[config.mk]
export PLATFORM = asap7
export DESIGN_NAME = phase_enable_gen
export DESIGN_NICKNAME = d
export VERILOG_FILES = /design/src/rtl/phase_enable_gen.sv
export SDC_FILE = /design/constraint.sdc
export NUM_CORES = 1
export LEC_CHECK = 0
export ABC_AREA = 0
export BUFFER_PORTS_ARGS = -buffer_cell BUFx2_ASAP7_75t_R
export CORE_ASPECT_RATIO = 0.8
export CORE_MARGIN = 2
export CORE_UTILIZATION = 30
export CORNER = WC
export CTS_CLUSTER_SIZE = 30
export DETAILED_ROUTE_END_ITERATION = 6
export HOLD_SLACK_MARGIN = 2.0
export PLACE_DENSITY = 0.5
export SYNTH_ARGS = -nofsm -noshare
export SYNTH_HDL_FRONTEND = slang
export SYNTH_SLANG_ARGS = --single-unit
[constraint.sdc]
# times in ps, capacitances in fF
create_clock -name clk1 -period 480 [get_ports clk1]
set_clock_uncertainty 5 [all_clocks]
set_input_delay 72 -clock clk1 [delete_from_list [all_inputs] [get_ports clk1]]
set_output_delay 72 -clock clk1 [all_outputs]
set_load 1 [all_outputs]
[src/rtl/phase_enable_gen.sv]
// Multi-phase clock-enable sequencer: rotating one-hot phase strobes,
// post-reset core hold, round counter and round-limit stop.
module phase_enable_gen #(
  parameter int NUM_PHASES = 3,
  parameter int PHASE_LEN  = 2,
  parameter int RST_HOLD   = 2,
  parameter int CNT_WIDTH  = 32,
  parameter int MAX_CYCLES = 0
) (
  input  logic                  clk1,
  input  logic                  reset,
  input  logic                  run,
  input  logic                  step,
  output logic [NUM_PHASES-1:0] phase_en,
  output logic [NUM_PHASES-1:0] phase_act,
  output logic                  core_reset,
  output logic [CNT_WIDTH-1:0]  cycle_count,
  output logic                  done
);

  localparam int PW = $clog2(NUM_PHASES);
  localparam int SW = (PHASE_LEN > 1) ? $clog2(PHASE_LEN) : 1;
  localparam int HW = (RST_HOLD > 1) ? $clog2(RST_HOLD) : 1;

  localparam logic [PW-1:0] PH_LAST   = PW'(NUM_PHASES - 1);
  localparam logic [SW-1:0] SUB_LAST  = SW'(PHASE_LEN - 1);
  localparam logic [HW-1:0] HOLD_LAST =
    HW'((RST_HOLD > 0) ? RST_HOLD - 1 : 0);
  localparam logic [CNT_WIDTH-1:0] LIMIT = CNT_WIDTH'(MAX_CYCLES);
  localparam bit LIMIT_EN = (MAX_CYCLES != 0);
  localparam bit NO_HOLD  = (RST_HOLD == 0);

  typedef enum logic [1:0] {
    HOLD   = 2'd0,
    ACTIVE = 2'd1,
    DONE   = 2'd2
  } state_e;

  state_e                 state_q, state_d;
  logic [HW-1:0]          hold_cnt_q, hold_cnt_d;
  logic [PW-1:0]          phase_idx_q, phase_idx_d;
  logic [SW-1:0]          sub_cnt_q, sub_cnt_d;
  logic [CNT_WIDTH-1:0]   cycle_count_q, cycle_count_d;
  logic                   done_q, done_d;

  logic                   tick;
  logic [NUM_PHASES-1:0]  onehot;
  logic [CNT_WIDTH-1:0]   cnt_inc;

  always_comb begin
    state_d       = state_q;
    hold_cnt_d    = hold_cnt_q;
    phase_idx_d   = phase_idx_q;
    sub_cnt_d     = sub_cnt_q;
    cycle_count_d = cycle_count_q;
    done_d        = done_q;
    tick          = 1'b0;
    core_reset    = 1'b0;
    phase_act     = '0;
    phase_en      = '0;
    onehot        = NUM_PHASES'(1) << phase_idx_q;
    cnt_inc       = cycle_count_q + 1'b1;

    unique case (state_q)
      HOLD: begin
        core_reset = 1'b1;
        hold_cnt_d = hold_cnt_q + 1'b1;
        if (NO_HOLD || hold_cnt_q == HOLD_LAST) begin
          state_d = ACTIVE;
        end
      end
      ACTIVE: begin
        tick      = run | step;
        phase_act = onehot;
        if (tick && sub_cnt_q == '0) begin
          phase_en = onehot;
        end
        if (tick) begin
          if (sub_cnt_q != SUB_LAST) begin
            sub_cnt_d = sub_cnt_q + 1'b1;
          end else begin
            sub_cnt_d = '0;
            if (phase_idx_q != PH_LAST) begin
              phase_idx_d = phase_idx_q + 1'b1;
            end else begin
              // Round wrap: count it and stop at the limit
              phase_idx_d   = '0;
              cycle_count_d = cnt_inc;
              if (LIMIT_EN && cnt_inc == LIMIT) begin
                state_d = DONE;
                done_d  = 1'b1;
              end
            end
          end
        end
      end
      DONE: begin
        done_d = 1'b1;
      end
      default: begin
        state_d = HOLD;
      end
    endcase
  end

  always_ff @(posedge clk1) begin
    if (reset) begin
      state_q       <= HOLD;
      hold_cnt_q    <= '0;
      phase_idx_q   <= '0;
      sub_cnt_q     <= '0;
      cycle_count_q <= '0;
      done_q        <= 1'b0;
    end else begin
      state_q       <= state_d;
      hold_cnt_q    <= hold_cnt_d;
      phase_idx_q   <= phase_idx_d;
      sub_cnt_q     <= sub_cnt_d;
      cycle_count_q <= cycle_count_d;
      done_q        <= done_d;
    end
  end

  assign cycle_count = cycle_count_q;
  assign done        = done_q;

endmodule
After elaboration in Yosys (flattened, before gate mapping)
Index checks and enable logic that the tools add are counted.

operators by class
  bitwise operators = 4
  multiplexer cells = 8
  eq/ne operators = 4
  shifts and indexed selects = 1
  reduce and logical (&&, ||, !) cells = 7
  add/sub/neg operators = 4

operators by type and width
  cell                     count
  $add A32 B1 Y32 const B  1
  $mux W3                  3
  $mux W2                  2
  $ne A2 B2 Y1 const B     2
  $pmux W2 S2              1
  $reduce_and A2 Y1        2
  $reduce_and A4 Y1        1
  $not A1 Y1               3
  $reduce_and A3 Y1        1
  $shl A1 B2 Y3 const A    1
  $add A1 B1 Y1 const B    2
  $add A2 B1 Y2 const B    1
  $eq A2 B1 Y1 const B     1
  $eq A2 B2 Y1 const B     1
  $logic_not A2 Y1         1
  $mux W1                  2
  $reduce_or A2 Y1         1
  $logic_and A1 B1 Y1      1
  $or A1 B1 Y1             1

word-level totals
  register bits = 39
  bits of input ports = 4

Depth between registers and ports, before layout
Gate-level depths: netlist of the first run.

  depth in word-level cells = 4
  gate-level depth with buffers = 7

Least setup slack after synthesis of the first run
Ideal clock, no wire load.

  path kind = reg-to-reg
  from = reg cycle_count_q[13], in the netlist cycle_count[13]
  to = reg cycle_count_q[29], in the netlist cycle_count[29]
  path slack = 12.8 ps
  cell stages (with the launch flop) = 6
  path buffers = 0
  arrival = 432.4 ps
  clock period less this slack = 467.2 ps
  required time = 445.1 ps
  cells stage by stage = DFFHQNx1 OR4x1 OR5x1 OR4x1 OR4x1 NAND2x2

between the ends
  longest elaborated chain between the ends = 1

ends and longest elaborated chain
  item                      line  RTL
  start: declaration        43    logic [CNT_WIDTH-1:0] cycle_count_q, cycle_count_d;
  start signal: assignment  119   cycle_count_q <= cycle_count_d;
  $add A32 B1 Y32           62    cnt_inc = cycle_count_q + 1'b1;

No other way between the ends.
A chain may end at the register's enable or synchronous reset.

Final worst setup path of the first run
Ends and elaborated chain as after synthesis.

==> results of run 1 <==
-- logic make-up after synthesis --
group	synth area share (%)
AO/OA/AOI/OAI	10.5
XOR/XNOR	8.71
buffers and inverters	9.25
flip-flops	36.0
other	0.146
AND/OR/NAND/NOR	35.4
-- cell usage after synthesis (all sizes together) (2+ instances only) --
master / instances / share of area [%]
OAI21: 12 / 4.7
INV: 40 / 5.8
OR4: 29 / 10
NAND2: 6 / 2.1
AND5: 2 / 0.78
AND2: 15 / 4.4
AOI21: 8 / 3.1
XNOR2: 16 / 8.7
NOR2: 7 / 2.0
AO21: 4 / 1.2
AND4: 2 / 0.68
OR2: 4 / 1.3
BUF: 11 / 3.4
AND3: 16 / 4.7
OR5: 7 / 2.9
OR3: 20 / 5.8
DFFHQN: 37 / 36
-- per-layer routing --
| layer | vias up | wire, um | GRT usage, % |
|---|---|---|---|
| M1 | 951 | - | - |
| M2 | 1224 | 321 | 10.5 |
| M3 | 98 | 284 | 7.27 |
| M4 | 28 | 49 | 1.92 |
| M5 | 0 | 24 | 0.976 |
| M6 | 0 | 0 | 0 |
| M7 | - | 0 | 0 |
-- path summary, 6_finish.rpt --
kind                                      start               to  slack [ps]
worst min-delay path                      reset  cycle_count[26]          44
worst max register to register  cycle_count[13]  cycle_count[29]          19
worst max-delay path            cycle_count[13]  cycle_count[29]          19
worst min register to register       hold_cnt_q       state_q[0]          77
-- metrics by stage --
stage               instances  worst slack (ps)   power, W  util, %  hold WS, ps
floorplan                 241              12.8  0.0000849        -         73.6
global route              372              12.0   0.000141     38.6         45.1
detailed placement        364              16.6  0.0000883     37.6         77.3
CTS                       372              20.8   0.000138     38.6         46.1
global placement          364              19.0  0.0000883     37.6         75.2
finish                    372              18.7   0.000137     38.6         44.4
-- state kept, by name, indices dropped and copies added (netlist names) --
register     cells
cycle_count     32
hold_cnt_q       1
sub_cnt_q        1
state_q          1
phase_idx_q      2
-- critical path, delay by kind of cell, from the launching register on --
| family | cells | cell delay (ps) |
|---|---|---|
| flops | 1 | 86 |
| simple gates | 5 | 349 |
-- report_power, final --
part | switching [W] | internal (W)
Sequential | 0.000000715 | 0.0000736
Clock | 0.0000242 | 0.0000274
Combinational | 0.00000531 | 0.00000506
-- cell type report --
class,count,area [um2]
Fill cell,520,58.7
Clock buffer,8,0.948
Multi-Input combinational cell,152,16.3
Tie cell,1,0.0437
Tap cell,64,1.87
Inverter,40,1.75
Sequential cell,37,10.8
Timing Repair Buffer,70,5.19
==> results.sh, run 1 <==
export IMPL_cpPeakStageDelay_ps=89
export IMPL_status="finished clean"
export IMPL_cp_slowest_cell="OR4x1"
export IMPL_hp_class="input pin to register"
export IMPL_clkTransAtPathRegs_ps=35
export IMPL_cp_cell_sequence="OR4x1, OR5x1, OR4x1, OR4x1, NAND2x2"
export IMPL_arrival_ps=517
export IMPL_num_vias=2301
export IMPL_crit_top_cell="OR4x1"
export IMPL_post_drt_via_cell_ratio=6.19
export IMPL_grt_pass1_wl_um=1070
export IMPL_die_width_um=15.2
export IMPL_area_growth_pct=23.3
export IMPL_cts_repair_resized=0
export IMPL_die_area_um2=196
export IMPL_worstHoldPathCells=3
export IMPL_drtAntennaViolNets=0
export IMPL_layout_commonest_cell="BUFx2"
export IMPL_port_buffers=42
export IMPL_synth_cell_type_count=31
export IMPL_clk_latency_ps=79
export IMPL_cts_hold_buf=0
export IMPL_hold_violations=0
export IMPL_crit_fanout=5
export IMPL_synth_seq_area_share_pct=36.0
export IMPL_critPathKind="register to register"
export IMPL_cts_buffer_depth=2
export IMPL_ioPinCount=44
export IMPL_final_cell_area_um2=36.9
export IMPL_postCtsSetupBuffers=0
export IMPL_chipHeight_um=12.9
export IMPL_slew_headroom_pct=63.6
export IMPL_rsz0062_at_grt="no"
export IMPL_drc=0
export IMPL_ff2ff_path_depth=5
export IMPL_finalSetupViolCount=0
export IMPL_synth_seq_cells=37
export IMPL_root_buffer="BUFx4"
export IMPL_final_cell_mix="68 x BUFx2, 40 x INVx1, 37 x DFFHQNx1"
export IMPL_worstSetupEndpointType="register"
export IMPL_num_rows=32
export IMPL_ys_flop_type="DFFHQNx1"
export IMPL_period_needed_ps=461
export IMPL_drt_iter0_drc=71
export IMPL_track_usage_pct=4.22
export IMPL_n_antenna_cell=0
export IMPL_dpl_cell_area_um2=36.0
export IMPL_dpl_hpwl_um=554
export IMPL_p_leak_nw=511
export IMPL_nNetsFinal=311
export IMPL_cts_sinks=37
export IMPL_start_util_pct=31.3
export IMPL_place_congestion=0.538
export IMPL_fmax_mhz=2170
export IMPL_syn_inst=241
export IMPL_crit_required_ps=535
export IMPL_start_kind="register"
export IMPL_drv_slew=0
export IMPL_drt_pass1_iterations=3
export IMPL_finalCritPeriodShare_pct=96.1
export IMPL_drv_cap=0
export IMPL_syn_area_um2=29.9
export IMPL_drive_above_1_share_pct=40.3
export IMPL_tightest_slew_ps=117
export IMPL_syn_nets=245
export IMPL_yosysWarnings=1
export IMPL_final_setup_tns_ps=0
export IMPL_ir_drop_uv=1750
export IMPL_wl_per_cell_um=1.83
export IMPL_cts_max_level=2
export IMPL_async_reset_ff_share_pct=0
export IMPL_cts_tree="done"
export IMPL_grt_start_max_net_pins=21
export IMPL_drt_total_wl_um=679
export IMPL_numCtsBuffers=5
export IMPL_core_um2=95.6
export IMPL_synth_area_per_cell_um2=0.124
export IMPL_powerDensity_nw_per_um2=3700
export IMPL_overflow=0
export IMPL_grt_pass1_vias=2147
(Power assumes the default switching activity.)
==> run 2, diff against run 1 <==
--- a/config.mk
+++ b/config.mk
@@ -7,10 +7,12 @@
 export LEC_CHECK = 0
 export ABC_AREA = 0
 export BUFFER_PORTS_ARGS = -buffer_cell BUFx2_ASAP7_75t_R
+export CAP_MARGIN = 20
 export CORE_ASPECT_RATIO = 0.8
 export CORE_MARGIN = 2
 export CORE_UTILIZATION = 30
 export CORNER = WC
+export CTS_BUF_LIST = BUFx16f_ASAP7_75t_R
 export CTS_CLUSTER_SIZE = 30
 export DETAILED_ROUTE_END_ITERATION = 6
 export HOLD_SLACK_MARGIN = 2.0
==> run 2 against run 1 <==
  * Final area is 2.3% higher
  * Sequential power is 1% higher
  * First-iteration DRC count is 21% lower
==> results.sh, run 2 (synthesized netlist as in run 1, its figures left out) <==
export IMPL_grt_pass1_wl_um=1080
export IMPL_crit_required_ps=510
export IMPL_place_congestion=0.538
export IMPL_root_buffer="BUFx16f"
export IMPL_finalCritPeriodShare_pct=94.4
export IMPL_slew_headroom_pct=63.1
export IMPL_start_util_pct=31.3
export IMPL_ir_drop_uv=4870
export IMPL_drt_iter0_drc=56
export IMPL_die_area_um2=196
export IMPL_clkTransAtPathRegs_ps=15
export IMPL_finalSetupViolCount=0
export IMPL_overflow=0
export IMPL_final_fill_count=516
export IMPL_clkPwrFrac_pct=50.3
export IMPL_p_int_w=0.000137
export IMPL_period_needed_ps=453
export IMPL_grt_pass1_vias=2157
export IMPL_nNetsFinal=311
export IMPL_status="finished clean"
export IMPL_n_antenna_cell=0
export IMPL_drt_total_wl_um=682
export IMPL_grt_start_max_net_pins=21
export IMPL_seq_area_um2=10.8
export IMPL_cts_tree="done"
export IMPL_cts_hold_buf=0
export IMPL_worstHoldPathCells=3
export IMPL_pwr_share_seq_pct=43.5
export IMPL_dpl_cell_area_um2=36.0
export IMPL_core_um2=95.6
export IMPL_layout_commonest_cell="BUFx2"
export IMPL_die_width_um=15.2
export IMPL_powerDensity_nw_per_um2=4600
export IMPL_wl_per_cell_um=1.83
export IMPL_post_drt_via_cell_ratio=6.14
export IMPL_port_buffers=42
export IMPL_hold_violations=0
export IMPL_worstSetupEndpointType="register"
export IMPL_num_vias=2285
export IMPL_cts_sinks=37
export IMPL_drtAntennaViolNets=0
export IMPL_p_leak_nw=533
export IMPL_chipHeight_um=12.9
export IMPL_numCtsBuffers=5
export IMPL_crit_fanout=5
export IMPL_cts_buffer_depth=2
export IMPL_arrival_ps=483
export IMPL_ff2ff_path_depth=5
export IMPL_hp_class="input pin to register"
export IMPL_final_cell_area_um2=37.8
export IMPL_cts_max_level=2
export IMPL_drv_slew=0
export IMPL_cts_repair_resized=0
export IMPL_switching_share_pct=20.7
export IMPL_tightest_slew_ps=118
export IMPL_drive_above_1_share_pct=40.3
export IMPL_drv_cap=0
export IMPL_comb_power_share_pct=6.2
export IMPL_dpl_hpwl_um=554
export IMPL_final_cell_mix="68 x BUFx2, 40 x INVx1, 37 x DFFHQNx1"
export IMPL_critPathKind="register to register"
export IMPL_ioPinCount=44
export IMPL_postCtsSetupBuffers=0
export IMPL_area_growth_pct=26.1
export IMPL_drc=0
export IMPL_track_usage_pct=4.26
export IMPL_start_kind="register"
export IMPL_drt_pass1_iterations=3
export IMPL_largest_reg_flops=32
export IMPL_clk_latency_ps=56
export IMPL_fmax_mhz=2210
export IMPL_final_setup_tns_ps=0
export IMPL_power_switching_w=0.0000360
export IMPL_multi_input_area_um2=16.3
export IMPL_rsz0062_at_grt="no"
export IMPL_num_rows=32
## run 2: changes by cell type in the layout (fill, tap and decap cells not counted), sizes merged
cell  change
BUF       -3
INV       +3
## run 2: through the flow
stage	total power, W	hold slack [ps]	util [%]	cells	worst slack (ps)
detailed placement	0.0000883	77.3	37.6	364	16.6
CTS	0.000175	76.0	39.5	372	28.5
floorplan	0.0000849	73.6	-	241	12.8
finish	0.000174	74.0	39.5	372	26.8
global placement	0.0000883	75.2	37.6	364	19.0
global route	0.000178	78.3	39.5	372	17.5
## run 2: metal layers
layer,vias up,GRT usage (%),wire length [um]
M7,-,0,0
M6,0,0,0
M5,0,1.10,26
M4,28,1.92,43
M3,87,7.34,285
M2,1219,10.5,327
M1,951,-,-
## run 2: worst paths after layout
| check | endpoint | slack, ps | start |
|---|---|---|---|
| hold reg to reg | state_q[0] | 77 | hold_cnt_q |
| hold / removal | cycle_count[26] | 74 | reset |
| setup / recovery | cycle_count[29] | 27 | cycle_count[13] |
| setup reg to reg | cycle_count[29] | 27 | cycle_count[13] |
## run 2: cell type report
type | instances | area share, %
Clock buffer | 5 | 4.25
Clock inverter | 3 | 0.463
Inverter | 40 | 4.63
Multi-Input combinational cell | 152 | 43.3
Sequential cell | 37 | 28.6
Tap cell | 64 | 4.94
Tie cell | 1 | 0.116
Timing Repair Buffer | 70 | 13.7
## run 2: critical path: stages (launching register included)
cell and delay, ps:
DFFHQNx1 79, OR4x1 78, OR5x1 85, OR4x1 88
OR4x1 77, NAND2x2 19
## run 2: power groups by stage
stage	Combinational, W	Sequential, W	Clock, W
final	0.0000108	0.0000755	0.0000873
after detailed placement	0.0000110	0.0000773	0
after floorplan	0.00000691	0.0000780	0
after CTS	0.0000110	0.0000755	0.0000885
after global routing	0.0000115	0.0000755	0.0000909
after global placement	0.0000110	0.0000773	0
